[config.mk]
export PLATFORM = asap7
export DESIGN_NAME = stream_insert_header
export DESIGN_NICKNAME = d
export VERILOG_FILES = /design/src/rtl/stream_pkg.sv /design/src/rtl/stream_out_slice.sv /design/src/rtl/stream_insert_header.sv
export SDC_FILE = /design/constraint.sdc
export NUM_CORES = 1
export LEC_CHECK = 0
export BUFFER_PORTS_ARGS = -buffer_cell BUFx2_ASAP7_75t_R
export CORE_ASPECT_RATIO = 1.25
export CORE_MARGIN = 1
export CORE_UTILIZATION = 60
export CORNER = TC
export DETAILED_ROUTE_END_ITERATION = 16
export GPL_TIMING_DRIVEN = 1
export PLACE_DENSITY = 0.85
export RECOVER_POWER = 25
export REMOVE_ABC_BUFFERS = 1
export SYNTH_ARGS = -nofsm -noshare
export SYNTH_HDL_FRONTEND = slang
export SYNTH_SLANG_ARGS = --single-unit
[constraint.sdc]
# times in ps, capacitances in fF
create_clock -name clk -period 1000 [get_ports clk]
set_input_delay 100 -clock clk [delete_from_list [all_inputs] [get_ports clk]]
set_output_delay 100 -clock clk [all_outputs]
set_load 0.5 [all_outputs]
[src/rtl/stream_pkg.sv]
// Shared definitions for the keep/last byte-stream blocks: FSM states and
// keep-mask <-> byte-count helpers (MSB-first keep, byte 0 = keep MSB).
package stream_pkg;

    typedef enum logic [1:0] {
        S_HDR  = 2'd0,
        S_BODY = 2'd1,
        S_TAIL = 2'd2
    } state_e;

    // Widest beat the helpers handle; callers pass their real byte count.
    localparam int MAX_BYTES = 64;

    // Leading-ones count of an MSB-aligned keep mask of nbytes bits
    // (mask occupies bits [nbytes-1:0]).
    function automatic int keep_to_cnt(input logic [MAX_BYTES-1:0] keep,
                                       input int nbytes);
        int   cnt;
        logic run;
        cnt = 0;
        run = 1'b1;
        for (int i = 0; i < MAX_BYTES; i++) begin
            if (i < nbytes) begin
                if (run && keep[nbytes-1-i]) begin
                    cnt = cnt + 1;
                end else begin
                    run = 1'b0;
                end
            end
        end
        return cnt;
    endfunction

    // MSB-aligned mask with cnt ones, occupying bits [nbytes-1:0].
    function automatic logic [MAX_BYTES-1:0] cnt_to_keep(input int cnt,
                                                         input int nbytes);
        logic [MAX_BYTES-1:0] k;
        k = '0;
        for (int i = 0; i < MAX_BYTES; i++) begin
            if (i < cnt && i < nbytes) begin
                k[nbytes-1-i] = 1'b1;
            end
        end
        return k;
    endfunction

endpackage

[src/rtl/stream_out_slice.sv]
// Registered output stage: captures a beat whenever the register is free
// (empty or being drained) and holds it stable under backpressure.
module stream_out_slice #(
    parameter int DATA_WD      = 32,
    parameter int DATA_BYTE_WD = DATA_WD / 8
) (
    input  logic                    clk,
    input  logic                    rst,
    input  logic                    beat_valid,
    input  logic [DATA_WD-1:0]      beat_data,
    input  logic [DATA_BYTE_WD-1:0] beat_keep,
    input  logic                    beat_last,
    input  logic                    ready_out,
    output logic                    valid_out,
    output logic [DATA_WD-1:0]      data_out,
    output logic [DATA_BYTE_WD-1:0] keep_out,
    output logic                    last_out,
    output logic                    out_free
);

    logic                    valid_q;
    logic [DATA_WD-1:0]      data_q;
    logic [DATA_BYTE_WD-1:0] keep_q;
    logic                    last_q;

    assign out_free  = !valid_q || ready_out;
    assign valid_out = valid_q;
    assign data_out  = data_q;
    assign keep_out  = keep_q;
    assign last_out  = last_q;

    // Load a new beat (or go empty, with zeroed fields) only when free.
    always_ff @(posedge clk or posedge rst) begin
        if (rst) begin
            valid_q <= 1'b0;
            data_q  <= '0;
            keep_q  <= '0;
            last_q  <= 1'b0;
        end else if (out_free) begin
            valid_q <= beat_valid;
            data_q  <= beat_valid ? beat_data : '0;
            keep_q  <= beat_valid ? beat_keep : '0;
            last_q  <= beat_valid && beat_last;
        end
    end

endmodule

[src/rtl/stream_insert_header.sv]
// Prepends a 1..W byte header to each keep/last packet and re-packs the
// payload behind it, emitting an extra tail beat when the residue overflows.
module stream_insert_header
    import stream_pkg::*;
#(
    parameter int DATA_WD      = 32,
    parameter int DATA_BYTE_WD = DATA_WD / 8,
    parameter int BYTE_CNT_WD  = $clog2(DATA_BYTE_WD)
) (
    input  logic                    clk,
    input  logic                    rst,
    input  logic                    valid_in,
    input  logic [DATA_WD-1:0]      data_in,
    input  logic [DATA_BYTE_WD-1:0] keep_in,
    input  logic                    last_in,
    output logic                    ready_in,
    output logic                    valid_out,
    output logic [DATA_WD-1:0]      data_out,
    output logic [DATA_BYTE_WD-1:0] keep_out,
    output logic                    last_out,
    input  logic                    ready_out,
    input  logic                    valid_insert,
    input  logic [DATA_WD-1:0]      data_insert,
    input  logic [BYTE_CNT_WD-1:0]  byte_insert_cnt,
    output logic                    ready_insert
);

    localparam int CNT_W = BYTE_CNT_WD + 1;
    localparam int SUM_W = BYTE_CNT_WD + 2;
    localparam logic [SUM_W-1:0] W_SUM = SUM_W'(DATA_BYTE_WD);

    state_e               state_q, state_d;
    logic [CNT_W-1:0]     hlen_q, hlen_d;        // header length H
    logic [DATA_WD-1:0]   residue_q, residue_d;  // left-aligned carry bytes
    logic [CNT_W-1:0]     res_cnt_q, res_cnt_d;  // valid bytes in residue

    logic                    out_free;
    logic                    hdr_fire;
    logic                    pay_fire;
    logic [CNT_W-1:0]        hdr_len;
    logic [DATA_WD-1:0]      hdr_res;
    logic [DATA_WD-1:0]      data_mask;
    logic [DATA_WD-1:0]      data_m;
    logic [CNT_W-1:0]        last_cnt;
    logic [SUM_W-1:0]        hl_sum;
    logic                    fits;
    logic [2*DATA_WD-1:0]    packed_beat;
    logic [DATA_BYTE_WD-1:0] sum_keep;
    logic [DATA_BYTE_WD-1:0] res_keep;

    logic                    beat_valid;
    logic [DATA_WD-1:0]      beat_data;
    logic [DATA_BYTE_WD-1:0] beat_keep;
    logic                    beat_last;

    // Byte-wise data mask from keep, so bytes past the last valid one read 0.
    generate
        for (genvar gi = 0; gi < DATA_BYTE_WD; gi++) begin : g_mask
            assign data_mask[gi*8 +: 8] = {8{keep_in[gi]}};
        end
    endgenerate
    assign data_m = data_in & data_mask;

    assign ready_insert = !rst && (state_q == S_HDR);
    assign ready_in     = !rst && (state_q == S_BODY) && out_free;
    assign hdr_fire     = valid_insert && ready_insert;
    assign pay_fire     = valid_in && ready_in;

    assign hdr_len  = CNT_W'(byte_insert_cnt) + CNT_W'(1);
    assign hdr_res  = data_insert << (8 * (DATA_BYTE_WD - int'(hdr_len)));
    assign last_cnt = CNT_W'(keep_to_cnt(MAX_BYTES'(keep_in), DATA_BYTE_WD));
    assign hl_sum   = SUM_W'(hlen_q) + SUM_W'(last_cnt);
    assign fits     = (hl_sum <= W_SUM);
    assign sum_keep = DATA_BYTE_WD'(cnt_to_keep(int'(hl_sum), DATA_BYTE_WD));
    assign res_keep = DATA_BYTE_WD'(cnt_to_keep(int'(res_cnt_q), DATA_BYTE_WD));

    // Residue followed by the payload placed H bytes in: upper half is the
    // outgoing beat, lower half is the next left-aligned residue.
    assign packed_beat = {residue_q, {DATA_WD{1'b0}}}
                       | ({data_m, {DATA_WD{1'b0}}} >> (8 * int'(hlen_q)));

    // State and datapath registers.
    always_ff @(posedge clk or posedge rst) begin
        if (rst) begin
            state_q   <= S_HDR;
            hlen_q    <= '0;
            residue_q <= '0;
            res_cnt_q <= '0;
        end else begin
            state_q   <= state_d;
            hlen_q    <= hlen_d;
            residue_q <= residue_d;
            res_cnt_q <= res_cnt_d;
        end
    end

    // Next-state and residue bookkeeping.
    always_comb begin
        state_d   = state_q;
        hlen_d    = hlen_q;
        residue_d = residue_q;
        res_cnt_d = res_cnt_q;
        case (state_q)
            S_HDR: begin
                if (hdr_fire) begin
                    hlen_d    = hdr_len;
                    residue_d = hdr_res;
                    res_cnt_d = hdr_len;
                    state_d   = S_BODY;
                end
            end
            S_BODY: begin
                if (pay_fire) begin
                    residue_d = packed_beat[DATA_WD-1:0];
                    if (last_in) begin
                        if (fits) begin
                            state_d = S_HDR;
                        end else begin
                            res_cnt_d = CNT_W'(hl_sum - W_SUM);
                            state_d   = S_TAIL;
                        end
                    end
                end
            end
            S_TAIL: begin
                if (out_free) begin
                    state_d = S_HDR;
                end
            end
            default: state_d = S_HDR;
        endcase
    end

    // Beat presented to the output register in each state.
    always_comb begin
        beat_valid = 1'b0;
        beat_data  = '0;
        beat_keep  = '0;
        beat_last  = 1'b0;
        case (state_q)
            S_BODY: begin
                if (pay_fire) begin
                    beat_valid = 1'b1;
                    beat_data  = packed_beat[2*DATA_WD-1:DATA_WD];
                    if (last_in && fits) begin
                        beat_keep = sum_keep;
                        beat_last = 1'b1;
                    end else begin
                        beat_keep = '1;
                    end
                end
            end
            S_TAIL: begin
                if (out_free) begin
                    beat_valid = 1'b1;
                    beat_data  = residue_q;
                    beat_keep  = res_keep;
                    beat_last  = 1'b1;
                end
            end
            default: ;
        endcase
    end

    stream_out_slice #(
        .DATA_WD      (DATA_WD),
        .DATA_BYTE_WD (DATA_BYTE_WD)
    ) u_out_slice (
        .clk        (clk),
        .rst        (rst),
        .beat_valid (beat_valid),
        .beat_data  (beat_data),
        .beat_keep  (beat_keep),
        .beat_last  (beat_last),
        .ready_out  (ready_out),
        .valid_out  (valid_out),
        .data_out   (data_out),
        .keep_out   (keep_out),
        .last_out   (last_out),
        .out_free   (out_free)
    );

endmodule
---- Word-level counts from Yosys, hierarchy flattened ----
Index checks and enable logic that the tools add are counted.
storage, ports and cells
  output and inout bits ................... 40
  input port bits ......................... 76
  register bits ........................... 78
  logic and storage cells ................. 96
cells by class
  eq/ne operators ......................... 7
  multiplexer cells ....................... 42
  add/sub/neg operators ................... 7
  bitwise gates (word level) .............. 2
  shifts and indexed selects .............. 2
  reductions and logical operators ........ 19
  order comparisons ....................... 9
operators with widths
  kind                                                            count
  two-way mux 32 bit                                              4
  case mux 32 bit (2 select lines)                                2
  OR 64 bit                                                       1
  >> shifter 64 x 6 -> 64 bit                                     1
  AND 32 bit                                                      1
  left shift 32 x 32 -> 32 bit                                    1
  two-way mux 3 bit                                               6
  two-way mux 1 bit                                               16
  two-way mux 2 bit                                               6
  two-way mux 4 bit                                               3
  logical AND 1 bit                                               10
  != test 2 bit, second input constant                            5
  less-than comparator 1 x 4 -> 1 bit, first input constant       2
  less-than comparator 2 x 4 -> 1 bit, first input constant       2
  case mux 4 bit (2 select lines)                                 1
  adder 2 x 1 -> 3 bit, second input constant                     2
  less-than comparator 1 x 3 -> 1 bit, first input constant       2
  less-than comparator 2 x 3 -> 1 bit, first input constant       2
  case mux 2 bit (3 select lines)                                 1
  case mux 3 bit (2 select lines)                                 1
  AND reduction 5 bit                                             1
  adder 3 x 3 -> 4 bit                                            1
  less-or-equal comparator 4 x 3 -> 1 bit, second input constant  1
  case mux 1 bit (2 select lines)                                 2
  other kinds (13)                                                14

---- Logic depth before layout (Yosys ltp) ----
Gate-level depths: netlist (run 1).
  depth in word-level cells ............... 14
  mapped depth ............................ 11
  mapped depth without buffers ............ 10

---- Cells and area by module ----
Synthesis (run 1) repeated with hierarchy kept, for this count alone.
second synthesis, totals
  cells, all modules ...................... 732
  area total of the unflattened synthesis .. 90.863 um^2
modules (own cells, without submodules)
  module                seq. area each (um^2)  cells an instance  area an instance (um^2)  times used
  stream_insert_header  15.163                 561                64.079                   1
  stream_out_slice      14.405                 171                26.783                   1

---- Least setup slack after synthesis (run 1) ----
No wires, ideal clock.
  path type ............................... in2reg
  from .................................... input port keep_in[1]
  to ...................................... register res_cnt_q[0]
  arrival ................................. 432.5 ps
  path slack .............................. 539.6 ps
  buffers on the path ..................... 2
  stages on the path ...................... 10
  data required time ...................... 972.0 ps
  library setup time ...................... 28.0 ps
  cell sequence ........................... BUFx3 BUFx2 AND2x2 OR3x1 FAx1 INVx1 OA21x2 AOI21x1 OR4x1 AOI22x1
on the way
  word-level cells in the longest chain between the ends .. 10
  elaborated cells between the ends (all ways) .. 15
  classes of those cells .................. add/sub: 3; order compare: 1; eq/ne: 1; mux: 7; reduce/logical: 3
ends and longest elaborated chain
  element                                                           RTL line                            text
  start, declared                                                   stream_insert_header.sv:14          input logic [DATA_BYTE_WD-1:0] keep_in,
  logical AND 1 bit *                                               stream_pkg.sv:24                    if (run && keep[nbytes-1-i]) begin
  two-way mux 3 bit / two-way mux 1 bit (equally long branches)     stream_pkg.sv:24
  adder 3 x 2 -> 3 bit / logical AND 1 bit (equally long branches)  stream_pkg.sv:25, stream_pkg.sv:24
  two-way mux 3 bit *                                               stream_pkg.sv:24
  adder 3 x 3 -> 4 bit *                                            stream_insert_header.sv:72          assign hl_sum = SUM_W'(hlen_q) + SUM_W'(last_cnt);
  subtractor 3 bit                                                  stream_insert_header.sv:119         res_cnt_d = CNT_W'(hl_sum - W_SUM);
  two-way mux 3 bit                                                 stream_insert_header.sv:116         if (fits) begin
  two-way mux 3 bit                                                 stream_insert_header.sv:115         if (last_in) begin
  two-way mux 3 bit                                                 stream_insert_header.sv:113         if (pay_fire) begin
  case mux 3 bit (2 select lines)                                   stream_insert_header.sv:103         case (state_q)
  end signal, assigned                                              stream_insert_header.sv:93          res_cnt_q <= res_cnt_d;
  end, declared                                                     stream_insert_header.sv:35          logic [CNT_W-1:0] res_cnt_q, res_cnt_d;
Every way passes the cells marked *; elsewhere a longest branch is shown, timed or not. The select of a mux whose other input is x is not followed.
A chain may end at the register's enable or synchronous reset.

---- Worst setup path after layout (run 1) ----
  from .................................... register hlen_q[0]
  to ...................................... register res_cnt_q[1]
on the way
  word-level cells in the longest chain between the ends .. 6
  elaborated cells between the ends (all ways) .. 9
  classes of those cells .................. add/sub: 2; order compare: 1; eq/ne: 1; mux: 4; reduce/logical: 1
ends and longest elaborated chain
  element                          RTL line                     text
  start, declared                  stream_insert_header.sv:33   logic [CNT_W-1:0] hlen_q, hlen_d;
  start signal, assigned           stream_insert_header.sv:91   hlen_q <= hlen_d;
  adder 3 x 3 -> 4 bit *           stream_insert_header.sv:72
  subtractor 3 bit                 stream_insert_header.sv:119
  two-way mux 3 bit                stream_insert_header.sv:116
  two-way mux 3 bit                stream_insert_header.sv:115
  two-way mux 3 bit                stream_insert_header.sv:113
  case mux 3 bit (2 select lines)  stream_insert_header.sv:103
Marks and branches as above.

==> metrics.cfg, run 1 <==
[run_status]
status = completed

[clock_tree]
cts_setup_buffers = 0
clk_path_buf_depth = 2
cts_made_buffers = 9
ctsHoldBuffers = 0
cts_root_buf = BUFx4
htree_num_levels = 3
cts_resized = 0
clkTransAtPathRegs_ps = 27
cts_sinks = 78
cts_tree = done
clk_latency_ps = 66

[sta]
fmax_ghz = 1.58
grt_setup_unrepaired = no
fin_crit_sh_pct = 63.1
tns_ps = 0
setup_violations = 0
fin_crit_ps = 631
report.final.slew_viol_count = 0
finalHoldViolCount = 0
timing.final.ws_setup_ps = 369
maxSlewHeadroom_pct = 1.16
worstMarginPinSlew_ps = 316
fin_skew_ps = 5.27

[global_route]
grt_pass1_wl_um = 3490
grtUsageTotal_pct = 13.6
grt_start_max_net_pins = 63
overflow = 0
grt_pass1_vias = 6848

[setup_path]
reg2reg_slack_ps = 369
startpoint = hlen_q[0]
arrival_ps = 680
end_kind = flop
regToRegStartpoint = hlen_q[0]
worstSetupStartpointType = flop
timing.rr.end = res_cnt_q[1]
crit_fanout = 34
required_ps = 1049
ff2ff_path_depth = 9
worstSetupPathType = flop to flop

[detailed_routing]
drt-total-wl_um = 2280
dr.pass1.iters = 4
post_drt_via_cell_ratio = 7.92
route.m3.wl_um = 1160
first_iter_violations = 268
wl_per_cell_um = 2.37
drt-m2-wl_um = 652
m4WireLength_um = 342
via_count = 7592
drc = 0
ant_nets = 0

[finish]
final_core_util_pct = 70.5
num_antenna_cells = 0
multiInputGateArea_sq_um = 49.5
layout_commonest_cell = BUFx2
final_cell_mix = BUFx2 (116), INVx1 (101), AO21x1 (78), DFFASRHQNx1 (78), TIEHIx1 (78)
area_growth_pct = 14.0
finalInstanceArea_sq_um = 100
register_area_sq_um = 29.6
drive_gt1_share_pct = 36.4
nets = 932
num-fill-cells = 735

[logic_synthesis]
ys_warn_count = 1
syn-cell-area_sq_um = 87.9
yosysUniqueCellTypes = 40
syn_inst = 701
ys_seq_elements = 78
seq_area_frac_synth_pct = 33.6
avgSynthCellArea_sq_um = 0.125

[hold_path]
holdPathStages = 1
holdPathEnd = u_out_slice.data_out[0]
hp-class = flop to flop
holdCritStartpoint = u_out_slice.data_out[0]

[pwr]
fin_total_pwr_w = 0.000507
p_leak_nw = 69.3
powerDensity_nw_per_um2 = 5060
irDropWorstVdd_v = 0.00231

[floorplanning]
die_h_um = 15.5
start_util_pct = 61.8
core_area_sq_um = 142
ioPinCount = 116
row_count = 49
fp.dieArea_sq_um = 199
chipWidth_um = 12.8

[placed_design]
preCtsSetupSlack_ps = 394
postPlaceCellArea_sq_um = 98.5
routabilityCongestion = 0.612
portBuffers = 115
place_hpwl_um = 1680

[flow_run]
cap_violations = 0

worst max-delay path: stages (launching register included):
cell	delay [ps]
DFFASRHQNx1	165
INVx2	120
AND2x2	59
NAND2x1	21
FAx1	91
INVx1	33
OA21x2	35
AOI21x1	18
OR4x1	36
AO22x2	28
worst max path at each step:
| stage | cells after the start | slack, ps | to |
|---|---|---|---|
| floorplan | 9 | 439 | res_cnt_q[0] |
| global placement | 9 | 407 | res_cnt_q[0] |
| detailed placement | 9 | 394 | res_cnt_q[2] |
| CTS | 9 | 388 | res_cnt_q[1] |
| global route | 9 | 357 | res_cnt_q[1] |
| finish | 9 | 369 | res_cnt_q[1] |
cell type report:
| class | count | share of cell area (%) |
|---|---|---|
| well taps | 98 | 2.85 |
| repair buffers | 118 | 8.62 |
| multi-input cells | 467 | 49.4 |
| tie cells | 78 | 3.41 |
| inverters | 103 | 4.53 |
| clock inverters | 6 | 0.539 |
| clock buffers | 10 | 1.12 |
| flip-flops and latches | 78 | 29.5 |
Yosys cell counts:
| library cell | n | area (sq um) |
|---|---|---|
| AO221x1 | 20 | 2.92 |
| NAND2x1 | 21 | 1.84 |
| BUFx3 | 8 | 0.700 |
| DFFASRHQNx1 | 78 | 29.6 |
| AND4x1 | 9 | 0.919 |
| AO211x2 | 2 | 0.467 |
| AOI22x1 | 5 | 0.729 |
| OA21x2 | 52 | 5.31 |
| OR2x2 | 13 | 1.14 |
| FAx1 | 1 | 0.204 |
| NOR2x1 | 19 | 1.66 |
| AOI21x1 | 21 | 2.45 |
| INVx2 | 3 | 0.175 |
| AOI211x1 | 3 | 0.525 |
| BUFx4f | 4 | 0.467 |
| OR3x1 | 13 | 1.14 |
| TIEHIx1 | 1 | 0.0437 |
| AO33x2 | 4 | 0.583 |
| INVx1 | 100 | 4.37 |
| OR4x1 | 3 | 0.306 |
| OAI22x1 | 34 | 4.96 |
| OA33x2 | 4 | 0.583 |
| BUFx6f | 2 | 0.292 |
| AO21x1 | 79 | 6.91 |
| BUFx2 | 38 | 2.77 |
| NAND3x1 | 1 | 0.160 |
| AND5x2 | 1 | 0.292 |
| XNOR2x2 | 5 | 0.802 |
| OA31x2 | 1 | 0.219 |
| OA211x2 | 19 | 2.22 |
| NAND2x2 | 1 | 0.146 |
| AO222x2 | 1 | 0.175 |
| AO22x1 | 3 | 0.394 |
| AND2x2 | 70 | 6.12 |
| AO31x2 | 1 | 0.233 |
| AO32x1 | 17 | 1.98 |
| AND3x1 | 37 | 3.24 |
| OAI21x1 | 5 | 0.583 |
| NOR2x2 | 1 | 0.146 |
| AO22x2 | 1 | 0.146 |
through the flow:
| step | hold WS, ps | instances |
|---|---|---|
| floorplan | 55.0 | 726 |
| global placement | 56.6 | 942 |
| detailed placement | 56.9 | 942 |
| CTS | 49.8 | 958 |
| global route | 56.4 | 958 |
| finish | 55.5 | 958 |
kinds of logic (layout without fill, tap and decap cells):
family,after synthesis,count (layout),synth area share [%]
AO/OA/AOI/OAI,272,272,35.7
XOR/XNOR,5,5,0.913
adder cells (fa/ha/maj),1,1,0.232
buffers and inverters,155,237,9.99
AND/OR/NAND/NOR,189,189,19.5
other,1,78,0.0498
flip-flops,78,78,33.6
routing by layer:
metal,vias to the layer above,track usage [%],share of wire (%)
M1,2698,-,-
M2,3985,29.3,29
M3,784,28.2,51
M4,125,3.90,15
M5,0,4.95,5.4
M6,0,0,0
M7,-,0,0
power by group:
group | switching [W] | internal, W | total (W)
sequential | 0.0000345 | 0.000121 | 0.000156
combinational | 0.000154 | 0.000137 | 0.000292
clock | 0.0000361 | 0.0000235 | 0.0000596
sequential cells by signal, indices dropped and copies added, names as in the netlist:
register	cells
u_out_slice.keep_out	4
u_out_slice.last_out	1
residue_q	32
hlen_q	3
u_out_slice.data_out	32
state_q	2
u_out_slice.valid_out	1
res_cnt_q	3
Note: power is estimated with default switching activity, not from simulation.
==> inputs of run 2 (changes only) <==
--- a/config.mk
+++ b/config.mk
@@ -8,11 +8,11 @@
 export BUFFER_PORTS_ARGS = -buffer_cell BUFx2_ASAP7_75t_R
 export CORE_ASPECT_RATIO = 1.25
 export CORE_MARGIN = 1
-export CORE_UTILIZATION = 60
+export CORE_UTILIZATION = 52
 export CORNER = TC
 export DETAILED_ROUTE_END_ITERATION = 16
 export GPL_TIMING_DRIVEN = 1
-export PLACE_DENSITY = 0.85
+export PLACE_DENSITY = 0.79
 export RECOVER_POWER = 25
 export REMOVE_ABC_BUFFERS = 1
 export SYNTH_ARGS = -nofsm -noshare
==> constraint.sdc (replaced) <==
# times in ps, capacitances in fF
create_clock -name clk -period 528 [get_ports clk]
set_input_delay 52.8 -clock clk [delete_from_list [all_inputs] [get_ports clk]]
set_output_delay 52.8 -clock clk [all_outputs]
set_load 0.5 [all_outputs]
==> metrics.cfg, run 2 (synthesized netlist as in run 1, its figures left out) <==
[global_route]
grt_pass1_vias = 6598
overflow = 0
grt_start_max_net_pins = 80
grtUsageTotal_pct = 12.1
grt_pass1_wl_um = 3450

[setup_path]
arrival_ps = 345
worstSetupStartpointType = flop
timing.rr.end = res_cnt_q[2]
regToRegStartpoint = hlen_q[0]
crit_family = buffers and inverters
end_kind = output port
path_depth = 4
critPathSlowestCell = DFFASRHQNx1
required_ps = 475
path_buf_inv = 2
crit_fanout = 38
crit_chain = OR2x2, BUFx3, AND3x1, BUFx2
cpPeakStageDelay_ps = 69
reg2reg_slack_ps = 136
ff2ff_path_depth = 9
worstSetupPathType = flop to output port

[detailed_routing]
first_iter_violations = 271
m4WireLength_um = 358
drc = 0
drt-m2-wl_um = 709
drt-total-wl_um = 2270
post_drt_via_cell_ratio = 7.67
route.m3.wl_um = 1130
ant_nets = 0
dr.pass1.iters = 6
via_count = 7447
wl_per_cell_um = 2.34

[floorplanning]
ioPinCount = 116
die_h_um = 16.5
core_area_sq_um = 165
fp.dieArea_sq_um = 225
start_util_pct = 53.1
chipWidth_um = 13.6
row_count = 53

[flow_run]
cap_violations = 0

[sta]
maxSlewHeadroom_pct = -17.8
setup_violations = 0
fmax_ghz = 2.51
finalHoldViolCount = 0
grt_setup_unrepaired = no
fin_crit_sh_pct = 75.3
worstMarginPinSlew_ps = 377
report.final.slew_viol_count = 80
fin_crit_ps = 398
fin_skew_ps = 5.65

[finish]
final_core_util_pct = 61.1
instances_no_fill = 971
area_growth_pct = 14.9
final_cell_mix = BUFx2 (116), INVx1 (101), AO21x1 (78), DFFASRHQNx1 (78), TIEHIx1 (78)
nets = 937
drive_gt1_share_pct = 36.8
num_antenna_cells = 0
layout_commonest_cell = BUFx2
num-fill-cells = 949

[clock_tree]
cts_made_buffers = 9
clk_latency_ps = 67
cts_sinks = 78
cts_root_buf = BUFx4
cts_resized = 0
clkTransAtPathRegs_ps = 29
clk_path_buf_depth = 2
htree_num_levels = 3
ctsHoldBuffers = 0
cts_tree = done
cts_setup_buffers = 0

[placed_design]
dp_cells = 955
portBuffers = 115
place_hpwl_um = 1650
routabilityCongestion = 0.595

[hold_path]
holdCritStartpoint = last_in
hp-class = primary input to flop
holdPathEnd = state_q[1]
holdPathStages = 2

[pwr]
irDropWorstVdd_v = 0.00246
powerDensity_nw_per_um2 = 9600
p_leak_nw = 70.1

[run_status]
status = finished with violations
violations = max-slew violations

## run 2: changes by cell type in the layout (fill, tap and decap cells not counted), sizes merged
cell,previous run,this run
BUF,128,134
INV,109,108
## run 2: cell type report
class | instances | area, sq um | share of cell area, %
well taps | 106 | 3.09 | 3.06
clock buffers | 11 | 1.30 | 1.29
tie cells | 78 | 3.41 | 3.38
inverters | 103 | 4.53 | 4.49
clock inverters | 5 | 0.496 | 0.491
repair buffers | 123 | 9.07 | 8.98
flip-flops and latches | 78 | 29.6 | 29.3
multi-input cells | 467 | 49.5 | 49.0
## run 2: worst reg2reg max path, stage by stage, from the launching register on
cell         delay (ps)
DFFASRHQNx1          69
INVx2                13
AND2x2               25
NAND2x1              15
FAx1                103
INVx1                32
OA21x2               31
AOI21x1              14
OR4x1                51
AOI22x1              19
## run 2: metal layers
| layer | GRT usage, % | vias up | part of all wire [%] |
|---|---|---|---|
| M1 | - | 2708 | - |
| M2 | 28.4 | 3960 | 31 |
| M3 | 24.0 | 697 | 50 |
| M4 | 3.63 | 82 | 16 |
| M5 | 3.28 | 0 | 3.1 |
| M6 | 0 | 0 | 0 |
| M7 | 0 | - | 0 |
## run 2: how the worst max path moves through the flow
stage,start,endpoint
2_1_floorplan,hlen_q[0],res_cnt_q[0]
3_3_place_gp,keep_in[0],res_cnt_q[0]
3_5_place_dp,keep_in[0],res_cnt_q[0]
4_1_cts,hlen_q[0],res_cnt_q[2]
5_1_grt,rst,ready_in
6_report,u_out_slice.valid_out,ready_in
## run 2: stage by stage
stage / area [sq um] / worst slack [ps] / power [W] / hold WS, ps / setup TNS [ps]
detailed placement: 99.3 / 80.8 / 0.000847 / 57.0 / 0
CTS: 101 / 142 / 0.000964 / 15.7 / 0
finish: 101 / 130 / 0.000969 / 16.8 / 0
floorplan: 87.0 / -32.7 / 0.000736 / 55.0 / -133
global placement: 99.3 / 83.4 / 0.000843 / 56.5 / 0
global route: 101 / 121 / 0.00100 / 13.7 / 0
## run 2: power by group
group / leakage, nW / internal (W) / total [W] / switching, W
clock: 2.23 / 0.0000505 / 0.000119 / 0.0000690
combinational: 55.4 / 0.000264 / 0.000576 / 0.000312
sequential: 12.5 / 0.000230 / 0.000273 / 0.0000432
==> inputs of run 3 (changes only) <==
--- a/config.mk
+++ b/config.mk
@@ -8,11 +8,11 @@
 export BUFFER_PORTS_ARGS = -buffer_cell BUFx2_ASAP7_75t_R
 export CORE_ASPECT_RATIO = 1.25
 export CORE_MARGIN = 1
-export CORE_UTILIZATION = 52
+export CORE_UTILIZATION = 58
 export CORNER = TC
 export DETAILED_ROUTE_END_ITERATION = 16
 export GPL_TIMING_DRIVEN = 1
-export PLACE_DENSITY = 0.79
+export PLACE_DENSITY = 0.83
 export RECOVER_POWER = 25
 export REMOVE_ABC_BUFFERS = 1
 export SYNTH_ARGS = -nofsm -noshare
==> constraint.sdc (replaced) <==
# times in ps, capacitances in fF
create_clock -name clk -period 416 [get_ports clk]
set_input_delay 41.6 -clock clk [delete_from_list [all_inputs] [get_ports clk]]
set_output_delay 41.6 -clock clk [all_outputs]
set_load 0.5 [all_outputs]
==> metrics.cfg, run 3 (synthesized netlist as in run 1, its figures left out) <==
[hold_path]
holdPathStages = 2
hp-class = primary input to flop

[sta]
tns_ps = 0
finalHoldViolCount = 0
fmax_ghz = 2.78
grt_setup_unrepaired = no
fin_crit_sh_pct = 86.5
fin_worst_hold_slack_ps = 7.32
worstMarginPinSlew_ps = 265
maxSlewHeadroom_pct = 17.1
report.final.slew_viol_count = 0
fin_skew_ps = 4.77
fin_crit_ps = 360
setup_violations = 0

[global_route]
grt_pass1_wl_um = 3510
overflow = 0
grtUsageTotal_pct = 13.5
grt_pass1_vias = 6961
grt_start_max_net_pins = 61

[floorplanning]
ioPinCount = 116
start_util_pct = 59.4
fp.dieArea_sq_um = 205
core_area_sq_um = 148
chipWidth_um = 13.0
die_h_um = 15.8
row_count = 50

[clock_tree]
cts_setup_buffers = 0
cts_resized = 0
ctsHoldBuffers = 0
cts_sinks = 78
cts_root_buf = BUFx4
cts_made_buffers = 9
clk_path_buf_depth = 2
cts_tree = done
htree_num_levels = 3
clk_latency_ps = 65
clkTransAtPathRegs_ps = 26

[setup_path]
worstSetupStartpointType = flop
ff2ff_path_depth = 9
end_kind = flop
crit_fanout = 4
required_ps = 477
arrival_ps = 420
worstSetupPathType = flop to flop

[pwr]
fin_total_pwr_w = 0.00123
powerDensity_nw_per_um2 = 12100
p_leak_nw = 71.3
irDropWorstVdd_v = 0.00513

[finish]
finalInstanceArea_sq_um = 102
drive_gt1_share_pct = 37.4
instances_no_fill = 974
area_growth_pct = 15.6
final_cell_mix = BUFx2 (117), INVx1 (101), AO21x1 (78), DFFASRHQNx1 (78), TIEHIx1 (78)
layout_commonest_cell = BUFx2
num_antenna_cells = 0
nets = 947

[placed_design]
routabilityCongestion = 0.637
portBuffers = 115
place_hpwl_um = 1710
postPlaceCellArea_sq_um = 100
dp_cells = 959

[flow_run]
cap_violations = 0

[detailed_routing]
via_count = 7497
drc = 0
ant_nets = 0
dr.pass1.iters = 4
wl_per_cell_um = 2.33
drt-total-wl_um = 2270
post_drt_via_cell_ratio = 7.70
first_iter_violations = 304

[run_status]
status = completed

[run 3: worst max-delay path, cell delays in order (launching register included)]
cell         delay, ps
DFFASRHQNx1         68
INVx2               11
AND2x2              25
NAND2x1             19
FAx1                65
INVx1               34
OA21x2              31
AOI21x1             14
OR4x1               52
AO22x2              33
[run 3: final timing paths]
check / startpoint / end / slack (ps)
min in group asynchronous: rst / state_q[0] / 21
hold / removal: last_in / state_q[1] / 7
hold reg to reg: u_out_slice.data_out[0] / u_out_slice.data_out[0] / 56
setup / recovery: hlen_q[0] / res_cnt_q[1] / 56
setup reg to reg: hlen_q[0] / res_cnt_q[1] / 56
max in group asynchronous: rst / residue_q[19] / 286
[run 3: layout make-up]
class	count	area [sq um]
tap	100	2.92
clock buffer	11	1.33
timing repair buffer	133	9.99
sequential	78	29.6
multi-input combinational	467	49.5
inverter	103	4.53
tie	78	3.41
fill	788	46.4
clock inverter	4	0.350
[run 3: metrics by stage]
step	utilization, %	setup slack [ps]
6_report	68.7	56.1
5_1_grt	68.7	50.0
4_1_cts	68.7	63.1
3_5_place_dp	67.5	45.8
3_3_place_gp	67.5	55.5
2_1_floorplan	-	-145
[run 3: report_power, final]
group	total [W]	switching, W	internal, W
sequential	0.000348	0.0000563	0.000292
clock	0.000147	0.0000831	0.0000636
combinational	0.000736	0.000397	0.000339
total	0.00123	0.000536	0.000694
[run 3: per-layer routing]
metal	routed length [um]	global-route usage, %	up-vias
M1	-	-	2727
M2	648	28.5	4003
M3	1200	29.3	662
M4	321	3.34	105
M5	102	4.35	0
M6	0	0	0
M7	0	0	-
